==> src/rtl/wrr_table_arbiter.sv <==
`default_nettype none
// ============================================================================
// Module   : wrr_table_arbiter
// Purpose  : Table-driven weighted round-robin arbiter. Each of the TABLE_SIZE
//            entries names a queue and a weight (number of grants). Credit is
//            spent only on accepted transfers. Entries whose queue is empty or
//            whose weight is 0 are skipped one per cycle. The table is
//            double-buffered; a loaded shadow table becomes active when the
//            entry index wraps back to 0.
// Ports    : clk, rst          clock, synchronous active-high reset
//            enb               block enable (low freezes arbitration state)
//            cfg_pesos         packed entry weights
//            cfg_selec         packed entry queue selects
//            cfg_load          capture cfg_* into the shadow table
//            buf_empty         per-queue FIFO empty flags
//            pop_ack           downstream accepted the current grant
//            selector          granted queue index
//            selector_enb      grant valid
//            entry_idx         current table entry
//            round_done        1-cycle pulse after the index wraps
//            cfg_pending       shadow table loaded, not yet active
// Revision : 1.0 - initial release
// ============================================================================
module wrr_table_arbiter #(
  parameter int QUEUE_QUANTITY = 4,
  parameter int TABLE_SIZE     = 8,
  parameter int WEIGHT_BITS    = 6,
  localparam int SEL_BITS      = $clog2(QUEUE_QUANTITY),
  localparam int IDX_BITS      = $clog2(TABLE_SIZE)
) (
  input  logic                            clk,
  input  logic                            rst,
  input  logic                            enb,
  input  logic [TABLE_SIZE*WEIGHT_BITS-1:0] cfg_pesos,
  input  logic [TABLE_SIZE*SEL_BITS-1:0]  cfg_selec,
  input  logic                            cfg_load,
  input  logic [QUEUE_QUANTITY-1:0]       buf_empty,
  input  logic                            pop_ack,
  output logic [SEL_BITS-1:0]             selector,
  output logic                            selector_enb,
  output logic [IDX_BITS-1:0]             entry_idx,
  output logic                            round_done,
  output logic                            cfg_pending
);

  localparam logic [IDX_BITS-1:0]    c_LAST_IDX = IDX_BITS'(TABLE_SIZE - 1);
  localparam logic [WEIGHT_BITS-1:0] c_ONE      = WEIGHT_BITS'(1);

  // Unpacked views of the configuration inputs
  logic [WEIGHT_BITS-1:0] w_cfg_w [TABLE_SIZE];
  logic [SEL_BITS-1:0]    w_cfg_s [TABLE_SIZE];

  for (genvar n = 0; n < TABLE_SIZE; n++) begin : g_unpack
    assign w_cfg_w[n] = cfg_pesos[n*WEIGHT_BITS +: WEIGHT_BITS];
    assign w_cfg_s[n] = cfg_selec[n*SEL_BITS +: SEL_BITS];
  end

  // Active and shadow tables
  logic [WEIGHT_BITS-1:0] r_act_w [TABLE_SIZE];
  logic [SEL_BITS-1:0]    r_act_s [TABLE_SIZE];
  logic [WEIGHT_BITS-1:0] r_sh_w  [TABLE_SIZE];
  logic [SEL_BITS-1:0]    r_sh_s  [TABLE_SIZE];

  logic [IDX_BITS-1:0]    r_idx;
  logic [WEIGHT_BITS-1:0] r_credit;
  logic                   r_round_done;
  logic                   r_pending;

  logic [SEL_BITS-1:0]    w_cur_sel;
  logic                   w_q_empty;
  logic                   w_grant;
  logic                   w_xfer;
  logic                   w_advance;
  logic                   w_wrap;
  logic                   w_swap;
  logic [IDX_BITS-1:0]    w_next_idx;
  logic [WEIGHT_BITS-1:0] w_next_credit;

  assign w_cur_sel = r_act_s[r_idx];

  // Selects that do not name a real queue are treated as empty queues.
  always_comb begin
    w_q_empty = 1'b1;
    for (int q = 0; q < QUEUE_QUANTITY; q++) begin
      if (w_cur_sel == SEL_BITS'(q)) w_q_empty = buf_empty[q];
    end
  end

  assign w_grant   = enb & ~rst & ~w_q_empty & (r_credit != '0);
  assign w_xfer    = w_grant & pop_ack;

  // Move on when the last credit is spent, the entry has no credit, or the
  // queue has nothing to offer (work-conserving skip).
  assign w_advance = enb & ((w_xfer & (r_credit == c_ONE)) |
                            (r_credit == '0) | w_q_empty);
  assign w_wrap    = w_advance & (r_idx == c_LAST_IDX);

  // Table swap happens on the wrap edge; a same-cycle load bypasses the shadow.
  assign w_swap     = w_wrap & (r_pending | cfg_load);
  assign w_next_idx = (r_idx == c_LAST_IDX) ? '0 : r_idx + 1'b1;

  // Credit of the next entry comes from whichever table is active after the edge.
  always_comb begin
    if (w_swap) begin
      w_next_credit = cfg_load ? w_cfg_w[w_next_idx] : r_sh_w[w_next_idx];
    end else begin
      w_next_credit = r_act_w[w_next_idx];
    end
  end

  always_ff @(posedge clk) begin
    if (rst) begin
      for (int n = 0; n < TABLE_SIZE; n++) begin
        r_act_w[n] <= w_cfg_w[n];
        r_act_s[n] <= w_cfg_s[n];
        r_sh_w[n]  <= w_cfg_w[n];
        r_sh_s[n]  <= w_cfg_s[n];
      end
      r_idx        <= '0;
      r_credit     <= w_cfg_w[0];
      r_round_done <= 1'b0;
      r_pending    <= 1'b0;
    end else begin
      if (cfg_load) begin
        for (int n = 0; n < TABLE_SIZE; n++) begin
          r_sh_w[n] <= w_cfg_w[n];
          r_sh_s[n] <= w_cfg_s[n];
        end
      end

      if (w_swap) begin
        for (int n = 0; n < TABLE_SIZE; n++) begin
          r_act_w[n] <= cfg_load ? w_cfg_w[n] : r_sh_w[n];
          r_act_s[n] <= cfg_load ? w_cfg_s[n] : r_sh_s[n];
        end
      end

      if (w_wrap) begin
        r_pending <= 1'b0;
      end else if (cfg_load) begin
        r_pending <= 1'b1;
      end

      if (w_advance) begin
        r_idx    <= w_next_idx;
        r_credit <= w_next_credit;
      end else if (w_xfer) begin
        r_credit <= r_credit - c_ONE;
      end

      r_round_done <= w_wrap;
    end
  end

  assign selector_enb = w_grant;
  assign selector     = w_grant ? w_cur_sel : '0;
  assign entry_idx    = r_idx;
  assign round_done   = r_round_done;
  assign cfg_pending  = r_pending;

endmodule
`default_nettype wire

==> config.mk <==
export PLATFORM = asap7
export DESIGN_NAME = wrr_table_arbiter
export DESIGN_NICKNAME = d
export VERILOG_FILES = /design/src/rtl/wrr_table_arbiter.sv
export SDC_FILE = /design/constraint.sdc
export NUM_CORES = 1
export LEC_CHECK = 0
export ABC_AREA = 1
export ABC_CLOCK_PERIOD_IN_PS = 287
export BUFFER_PORTS_ARGS = -buffer_cell BUFx2_ASAP7_75t_R
export CORE_AREA = 1 1 16.2 16.4
export CORNER = BC
export DETAILED_ROUTE_END_ITERATION = 7
export DIE_AREA = 0 0 17.2 17.4
export MAX_ROUTING_LAYER = M5
export PLACE_DENSITY = 0.67
export SETUP_SLACK_MARGIN = 2.0
export SLEW_MARGIN = 5
export SYNTH_ARGS = -nofsm -noshare
export SYNTH_HDL_FRONTEND = slang
export SYNTH_SLANG_ARGS = --single-unit
==> constraint.sdc <==
# times in ps, capacitances in fF
create_clock -name clk -period 287 [get_ports clk]
set_input_delay 14.35 -clock clk [delete_from_list [all_inputs] [get_ports clk]]
set_output_delay 14.35 -clock clk [all_outputs]
set_load 1 [all_outputs]
==> results_dict.tcl, run 1 <==
set metrics [dict create \
    drt_first_pass_iters 4 \
    maxCapViolations 0 \
    critPathTopFamily "simple AND/OR/NAND/NOR gates" \
    tightest_slew_ps 194 \
    yosys_register_bits 142 \
    die_h_um 17.4 \
    regArea_um2 41.4 \
    synthCells 749 \
    area_growth_pct 30.3 \
    clk_latency_ps 63 \
    initialDrtViolationCount 170 \
    rsz0062_at_grt "true" \
    stdcell_count 1174 \
    outcome "finished with violations" \
    fin_crit_ps 289 \
    cts_buffers 17 \
    leakagePower_uw 0.0788 \
    yosysWarnings 1 \
    setup_ws_ps -2.47 \
    hp-class "in2reg" \
    routedWlPerCell_um 2.09 \
    synth.distinct_cells 39 \
    r2r_cells 16 \
    dp.cells 936 \
    drive_above_1_share 0.486 \
    criticalPathCategory "reg2reg" \
    finalCritPeriodShare 1.01 \
    hpwlAfterDp_um 1690 \
    multi_input_area_um2 54.8 \
    min_path_cells 6 \
    io_pins 81 \
    critPathArrivalTime_ps 347 \
    synth_seq_area_share 0.404 \
    diodes 0 \
    grt-ovfl-total 0 \
    routed_via_density 6.91 \
    rows 56 \
    clkTransAtPathRegs_ps 12 \
    numClockSinks 142 \
    cp-end-kind "flip-flop" \
    powerDensity_nw_per_um2 21500 \
    relSlewSlack 0.393 \
    cts_buffer_depth 2 \
    portBuffers 80 \
    synth-main-ff-cell "DFFHQNx1" \
    setup_violations 16 \
    hold_slack_ps 2.27 \
    critPathMaxStageDelay_ps 50 \
    drc 0 \
    crit_path_start_kind "flip-flop" \
    grt_first_pass_wirelength_um 3870 \
    crit_top_cell "AOI21x1" \
    wl_m4_um 219 \
    skew_ps 4.41 \
    grt_max_degree 87 \
    dr_total_vias 8107 \
    chipWidth_um 17.2 \
    synth_top_cell_by_area "DFFHQNx1" \
    crit_chain "BUFx6f > AOI21x1 > NAND2x1 > INVx1 > NOR2x1 > OAI21x1 > NAND3x1 > AOI21x1 > NAND3x1 > AOI21x1 > NAND3x2 > BUFx6f > NAND2x2 > BUFx12f > NOR2x1 > AO21x2" \
    max_clock_freq_mhz 3450 \
    critPathMaxFanout 20 \
    final_antenna_net_count 0 \
    root_buffer "BUFx4" \
    hold_viol 0 \
    required_ps 345 \
    gp_routability_congestion 0.617 \
    fp.coreArea_um2 229 \
    violations "setup timing" \
    synth_area_leaders "DFFHQNx1, NOR2x1, AO21x1" \
    ff2ff_setup_slack_ps -2 \
    grt_pass1_vias 7642 \
    avgSynthCellArea_um2 0.137 \
    wl_m2_um 995 \
    syn-num-nets 822 \
    h-tree-depth 4 \
    start_util 0.447 \
    die_area_um2 299 \
    final_nets 1122 \
    hold_end "r_credit[5]" \
    grt_usage 0.131 \
    maxUsedRoutingLayer "M5" \
    min_from "rst" \
    route.m3.wl_um 1170 \
    crit_buf_inv 4 \
    timing.rr.end "r_act_w[4][2]" \
    irDropWorstVdd_mv 6.39 \
    netlist_area_um2 103 \
    cp_slowest_cell "DFFHQNx2" \
    synth_top_area_frac 0.404 \
    drt_wl_total_um 2450 \
    report.final.slew_viol_count 0 \
    cts_tree "built" \
    async_reset_ff_frac 0 \
    n_fill_cell 1091 \
]
routing by layer:
layer  vias up  GRT usage
M5           0     0.0263
M6           0          -
M3         473      0.196
M7           -          -
M4          64     0.0242
M2        4374      0.243
M1        3196          -
cell families after synthesis:
| logic type | Yosys count | share of synthesized area |
|---|---|---|
| buffers and inverters | 81 | 0.0685 |
| AND/OR/NAND/NOR | 220 | 0.195 |
| AO/OA/AOI/OAI | 303 | 0.329 |
| flip-flops | 142 | 0.404 |
| XOR/XNOR | 3 | 0.00469 |
per-stage QoR:
step                cell area [um2]  total power [uW]  setup slack (ps)   util  TNS (ps)
floorplan                       103              1660             -33.8      -     -2139
global placement                111              1800              1.12  0.483         0
detailed placement              111              1810             -3.64  0.483     -73.7
CTS                             132              2850              1.12  0.576         0
global route                    134              2940             -12.8  0.583      -544
finish                          134              2870             -2.47  0.583     -18.2
Yosys cell counts (18+ instances only):
cell type and count:
NOR2x1 155, DFFHQNx1 142, AO21x1 98, AO21x2 56, BUFx2 34, INVx1 29
OAI21x1 27, NAND2x1 23, OA22x2 23, AOI21x1 21, AND2x2 20, AO22x1 18
state kept, by name, summed over array words and instances (netlist names), named ones only:
name / count
r_act_w: 48
r_sh_w: 48
r_act_s: 16
r_sh_s: 16
r_credit: 6
entry_idx: 3
cfg_pending: 1
round_done: 1
layout make-up:
cell class              instances  area share
inverters                      30      0.0108
flip-flops and latches        142       0.310
repair buffers                331       0.192
well taps                     112      0.0244
clock inverters                 5     0.00512
clock buffers                  27      0.0482
multi-input cells             527       0.410
worst register-to-register path: stages (launching register included):
cell and delay (ps):
DFFHQNx2 50, BUFx6f 22, AOI21x1 12, NAND2x1 11, INVx1 10, NOR2x1 14
OAI21x1 14, NAND3x1 11, AOI21x1 14, NAND3x1 10, AOI21x1 19, NAND3x2 14
BUFx6f 17, NAND2x2 14, BUFx12f 21, NOR2x1 15, AO21x2 19
timing repair:
action	CTS	global route
setup endpoints to repair	43	76
endpoints found under the hold margin	135	4
setup buffers	0	5
gates cloned	1	0
pin swaps	1	3
hold buffers	195	5
resized for setup	2	13
worst max-delay path by stage:
stage                     startpoint  slack [ps]  cells after the start       endpoint
after detailed placement   flip-flop          -4                     15  r_act_s[5][1]
after global placement     flip-flop           1                     15  r_act_s[6][1]
after global routing       flip-flop         -13                     15  r_act_w[3][0]
after floorplan            flip-flop         -34                     18  r_act_s[1][1]
after CTS                  flip-flop           1                     15  r_act_s[0][0]
final                      flip-flop          -2                     16  r_act_w[4][2]
power breakdown:
part | switching, uW | internal [uW] | total (uW)
clock network | 332 | 654 | 986
logic | 459 | 489 | 948
registers | 76.2 | 862 | 939
total | 867 | 2010 | 2870
layout by cell type (no fill, tap or decap), types with 8 or more instances in the layout:
cell type,instances
AO32x1,8
AND2x2,19
OAI21x1,27
OA21x2,16
AO21x1,98
OAI22x1,15
AO22x1,18
AO21x2,56
BUFx2,279
NOR2x1,150
DFFHQNx1,141
BUFx3,43
OA22x2,23
INVx1,24
BUFx10,16
NAND2x1,21
AOI21x1,21
Power figures use the tool's default switching activity.
==> run 2, diff against run 1 <==
--- a/config.mk
+++ b/config.mk
@@ -5,15 +5,15 @@
 export SDC_FILE = /design/constraint.sdc
 export NUM_CORES = 1
 export LEC_CHECK = 0
-export ABC_AREA = 1
 export ABC_CLOCK_PERIOD_IN_PS = 287
 export BUFFER_PORTS_ARGS = -buffer_cell BUFx2_ASAP7_75t_R
-export CORE_AREA = 1 1 16.2 16.4
+export CORE_AREA = 1 1 16.1 16.3
 export CORNER = BC
 export DETAILED_ROUTE_END_ITERATION = 7
-export DIE_AREA = 0 0 17.2 17.4
+export DIE_AREA = 0 0 17.1 17.3
 export MAX_ROUTING_LAYER = M5
 export PLACE_DENSITY = 0.67
+export RECOVER_POWER = 25
 export SETUP_SLACK_MARGIN = 2.0
 export SLEW_MARGIN = 5
 export SYNTH_ARGS = -nofsm -noshare
==> run 2 against run 1 <==
The run still ends with setup timing unresolved. Combinational power up 8%. Non-clock buffer count is 7 lower. Cell area fell by 1.7%. Clock-buffer cell count is 4 lower. Sequential share of layout area increased by 0.56 points. Routed wire length grew 2.9%. Critical path depth down 6. Synthesized area is 2.2% lower. Core utilization shrank 0.56 points. Largest power group is now combinational logic.
==> results_dict.tcl, run 2 <==
set metrics [dict create \
    outcome "finished with violations" \
    violations "setup timing" \
    setup_violations 14 \
    async_reset_ff_frac 0 \
    cts_tree "built" \
    grt_max_degree 65 \
    io_pins 81 \
    diodes 0 \
    synth_area_leaders "DFFHQNx1, OA21x2, NAND2x1" \
    gp_routability_congestion 0.631 \
    cts_buffers 17 \
    wl_m4_um 257 \
    crit_path_start_kind "flip-flop" \
    cts_buffer_depth 2 \
    drt_wl_total_um 2520 \
    yosysWarnings 1 \
    final_antenna_net_count 0 \
    relSlewSlack 0.550 \
    dr_total_vias 8156 \
    synth_top_cell_by_area "DFFHQNx1" \
    finalCritPeriodShare 1.04 \
    maxCapViolations 0 \
    critPathMaxFanout 5 \
    drc 0 \
    synth_top_area_frac 0.413 \
    hpwlAfterDp_um 1630 \
    grt_usage 0.128 \
    multi_input_area_um2 53.5 \
    rsz0062_at_grt "true" \
    required_ps 273 \
    die_h_um 17.3 \
    powerDensity_nw_per_um2 21100 \
    irDropWorstVdd_mv 6.97 \
    maxUsedRoutingLayer "M5" \
    root_buffer "BUFx4" \
    final_cell_mix "BUFx2, DFFHQNx1, NAND2x1, OA21x2, AO21x1" \
    syn-num-nets 827 \
    initialDrtViolationCount 163 \
    tightest_slew_ps 144 \
    drive_above_1_share 0.531 \
    cp-end-kind "output port" \
    criticalPathCategory "reg2out" \
    synth_common_cells "DFFHQNx1, NAND2x1, OA21x2" \
    avgSynthCellArea_um2 0.133 \
    leakagePower_uw 0.0829 \
    wl_m2_um 982 \
    final_common_cell "BUFx2" \
    max_clock_freq_mhz 3360 \
    routed_via_density 6.98 \
    drt_first_pass_iters 4 \
    clk_latency_ps 65 \
    grt-ovfl-total 0 \
    fp.coreArea_um2 228 \
    grt_pass1_vias 7577 \
    final_nets 1117 \
    route.m3.wl_um 1230 \
    hp-class "in2reg" \
    synthCells 754 \
    grt_first_pass_wirelength_um 3810 \
    netlist_area_um2 100 \
    regArea_um2 41.5 \
    area_growth_pct 31.1 \
    fin_crit_ps 298 \
    synth_seq_area_share 0.413 \
    hold_viol 0 \
    setup_ws_ps -10.9 \
    numClockSinks 142 \
    routedWlPerCell_um 2.16 \
    synth-main-ff-cell "DFFHQNx1" \
    die_area_um2 296 \
    portBuffers 80 \
    yosys.cell_count.top_type "DFFHQNx1" \
    start_util 0.440 \
    synth.distinct_cells 32 \
    critPathArrivalTime_ps 284 \
    skew_ps 5.67 \
    n_fill_cell 1098 \
    clkTransAtPathRegs_ps 15 \
    rows 56 \
    fin_tns_setup_ps -69.7 \
    yosys_register_bits 142 \
    dp_slack_ps -2.79 \
    chipWidth_um 17.1 \
    h-tree-depth 4 \
    report.final.slew_viol_count 0 \
    reg_top3 "r_act_w (48), r_sh_w (48)" \
]
-- run 2: changes by cell type in the layout (fill, tap and decap cells not counted), sizes merged, moves of 16 or more --
cell   before  now
NAND2      25  108
AOI21      21    4
OA211       6   26
OA21       16   99
AO21      154   81
OR3         1   17
NOR2      156   53
-- run 2: per-layer routing --
layer,vias to the layer above,global-route usage
M1,3207,-
M2,4397,0.236
M3,494,0.199
M4,58,0.0228
M5,0,0.0210
M6,0,-
M7,-,-
-- run 2: final timing paths --
path | to | startpoint | depth (start not counted) | slack [ps]
max reg2reg | r_act_w[1][4] | flip-flop | 12 | -8
min | r_sh_s[1][2] | cfg_selec[10] | 5 | 1
min reg2reg | r_sh_w[4][2] | r_sh_w[4][2] | 1 | 36
max | selector[0] | flip-flop | 10 | -11
-- run 2: area by class of cell --
| type | instances | area share |
|---|---|---|
| clock inverter | 9 | 0.00809 |
| clock buffer | 23 | 0.0339 |
| timing repair buffer | 324 | 0.201 |
| inverter | 29 | 0.00998 |
| tap | 112 | 0.0248 |
| sequential | 142 | 0.315 |
| multi-input combinational | 530 | 0.407 |
-- run 2: kinds of logic after synthesis --
group	Yosys count	synth area share
simple gates	237	0.207
xor+xnor	5	0.00799
flops	142	0.413
compound gates	288	0.311
buf+inv	82	0.0606
-- run 2: repair_timing --
item / CTS / global route
setup buffers: 4 / 5
endpoints found under the setup margin: 24 / 48
hold endpoints to repair: 136 / 3
gates cloned: 0 / 7
hold buffers: 194 / 3
pin swaps: 10 / 11
resized for setup: 11 / 24
-- run 2: stage by stage --
| stage | instance area, um2 | power, uW | util | hold WS [ps] | std cells |
|---|---|---|---|---|---|
| 5_1_grt | 131 | 2830 | 0.577 | 0.366 | 1169 |
| 6_report | 131 | 2770 | 0.577 | 1.20 | 1169 |
| 3_3_place_gp | 108 | 1860 | 0.474 | 31.5 | 924 |
| 4_1_cts | 128 | 2740 | 0.564 | -10.7 | 1154 |
| 3_5_place_dp | 108 | 1870 | 0.474 | 32.2 | 924 |
| 2_1_floorplan | 100 | 1730 | - | 18.4 | 754 |
-- run 2: where the power goes --
group | total (uW) | internal (uW) | leakage (uW) | switching, uW
combinational | 1020 | 583 | 0.0564 | 440
clock | 781 | 450 | 0.00486 | 331
sequential | 965 | 865 | 0.0216 | 101
-- run 2: critical path: stages (launching register included) --
cell and delay, ps:
DFFHQNx2 46, BUFx6f 17, NAND2x1 6, OA211x2 25
OR3x1 24, NAND2x1 13, AND3x1 18, OR2x2 15
AND4x1 25, OA21x2 18, BUFx3 12
==> run 3, diff against run 2 <==
--- a/config.mk
+++ b/config.mk
@@ -12,7 +12,7 @@
 export DETAILED_ROUTE_END_ITERATION = 7
 export DIE_AREA = 0 0 17.1 17.3
 export MAX_ROUTING_LAYER = M5
-export PLACE_DENSITY = 0.67
+export PLACE_DENSITY_LB_ADDON = 0.08
 export RECOVER_POWER = 25
 export SETUP_SLACK_MARGIN = 2.0
 export SLEW_MARGIN = 5
==> run 3 against run 2 <==
The run still ends with setup timing unresolved. Non-clock buffer count decreased by 6. First-iteration DRC count shrank 18%. Critical path depth unchanged. Fmax rose by 0.94%. Critical endpoint unchanged.
==> results_dict.tcl, run 3 (synthesized netlist as in run 2, its figures left out) <==
set metrics [dict create \
    grt_max_degree 43 \
    numClockSinks 142 \
    max_clock_freq_mhz 3390 \
    chipWidth_um 17.1 \
    setup_ws_ps -8.12 \
    criticalPathCategory "reg2out" \
    grt_pass1_vias 7573 \
    crit_path_start_kind "flip-flop" \
    drt_wl_total_um 2480 \
    routed_via_density 6.96 \
    drt_first_pass_iters 4 \
    cts_buffer_depth 2 \
    skew_ps 3.86 \
    powerDensity_nw_per_um2 21400 \
    die_area_um2 296 \
    required_ps 273 \
    h-tree-depth 4 \
    relSlewSlack 0.644 \
    cp-end-kind "output port" \
    grt-ovfl-total 0 \
    clk_latency_ps 62 \
    maxCapViolations 0 \
    setup_violations 2 \
    fp.coreArea_um2 228 \
    routedWlPerCell_um 2.13 \
    p_total_uw 2790 \
    leakagePower_uw 0.0810 \
    violations "setup timing" \
    tightest_slew_ps 114 \
    irDropWorstVdd_mv 6.17 \
    outcome "finished with violations" \
    final_cell_area_um2 130 \
    io_pins 81 \
    finalCritPeriodShare 1.03 \
    hold_viol 0 \
    area_growth_pct 30.0 \
    critPathArrivalTime_ps 281 \
    start_util 0.440 \
    cts_tree "built" \
    grt_most_used_layer "M2" \
    final_common_cell "BUFx2" \
    rows 56 \
    dr_total_vias 8095 \
    reg_top3 "r_act_w (48), r_sh_w (48)" \
    hp-class "in2reg" \
    fin_crit_ps 295 \
    placed_area_um2 109 \
    portBuffers 80 \
    clkTransAtPathRegs_ps 13 \
    report.final.slew_viol_count 0 \
    final_antenna_net_count 0 \
    hpwlAfterDp_um 1700 \
    critPathMaxFanout 5 \
    rsz0062_at_grt "true" \
    drive_above_1_share 0.519 \
    m3_usage 0.194 \
    die_h_um 17.3 \
    final_nets 1111 \
    cts_buffers 17 \
    diodes 0 \
    grt_usage 0.131 \
    grt_use_m2 0.250 \
    n_fill_cell 1249 \
    root_buffer "BUFx4" \
    gp_routability_congestion 0.651 \
    initialDrtViolationCount 133 \
    drc 0 \
    fin_tns_setup_ps -14.4 \
    final_cell_mix "BUFx2, DFFHQNx1, NAND2x1" \
    grt_first_pass_wirelength_um 3820 \
    grtUsagem4 0.0220 \
]
## run 3: cell count changes in the layout (fill, tap and decap cells not counted), moves of 2 or more
| cell | change |
|---|---|
| BUFx4f | -4 |
| BUFx8 | -2 |
| CKINVDCx5p33 | +2 |
| DFFHQNx1 | +4 |
| DFFHQNx2 | -4 |
| NAND2x1 | +7 |
| NAND2x2 | -7 |
## run 3: report_power, final
part / switching, uW / leakage [uW] / internal [uW] / total (uW)
Sequential: 91.2 / 0.0214 / 862 / 953
Combinational: 444 / 0.0543 / 566 / 1010
Clock: 348 / 0.00529 / 481 / 829
## run 3: per-stage QoR
| step | setup slack [ps] | hold slack (ps) | util | std cells |
|---|---|---|---|---|
| finish | -8.12 | 2.54 | 0.573 | 1163 |
| global route | -18.2 | 0.515 | 0.573 | 1163 |
| CTS | -10.8 | -10.6 | 0.568 | 1155 |
| detailed placement | 6.75 | 32.0 | 0.477 | 927 |
| global placement | 9.14 | 31.2 | 0.477 | 927 |
| floorplan | 18.6 | 18.4 | - | 754 |
## run 3: area by class of cell
type	instances	area, um2	share of cell area
Inverter	29	1.30	0.00994
Sequential cell	142	41.4	0.317
Timing Repair Buffer	318	25.1	0.193
Tap cell	112	3.27	0.0250
Clock buffer	21	4.59	0.0352
Clock inverter	11	1.71	0.0131
Multi-Input combinational cell	530	53.1	0.407
## run 3: final timing paths
check / from / to / slack, ps / cells after the start
max: flip-flop / selector[0] / -8 / 10
min reg2reg: r_sh_w[4][2] / r_sh_w[4][2] / 36 / 1
min: cfg_pesos[34] / r_sh_w[5][4] / 3 / 6
max reg2reg: flip-flop / r_act_s[0][0] / 4 / 12
## run 3: critical path, cell delays in order (launching register included)
cell	delay (ps)
DFFHQNx1	41
BUFx3	20
AND2x2	15
AO21x1	18
OAI22x1	20
OR3x1	18
AND3x1	18
OR2x2	16
AND4x1	24
OA21x2	17
BUFx3	12
## run 3: repair_timing
item | CTS | global route
hold buffers | 193 | 3
setup buffers | 2 | 4
cloned | 1 | 1
pin swaps | 10 | 2
endpoints found under the setup margin | 3 | 31
resized for setup | 6 | 8
hold endpoints to repair | 138 | 7
## run 3: metal layers
layer,up-vias,part of all wire,wire (um)
M2,4402,0.43,1070
M6,0,0,0
M4,71,0.074,183
M1,3195,-,-
M3,427,0.47,1150
M5,0,0.025,63
M7,-,0,0
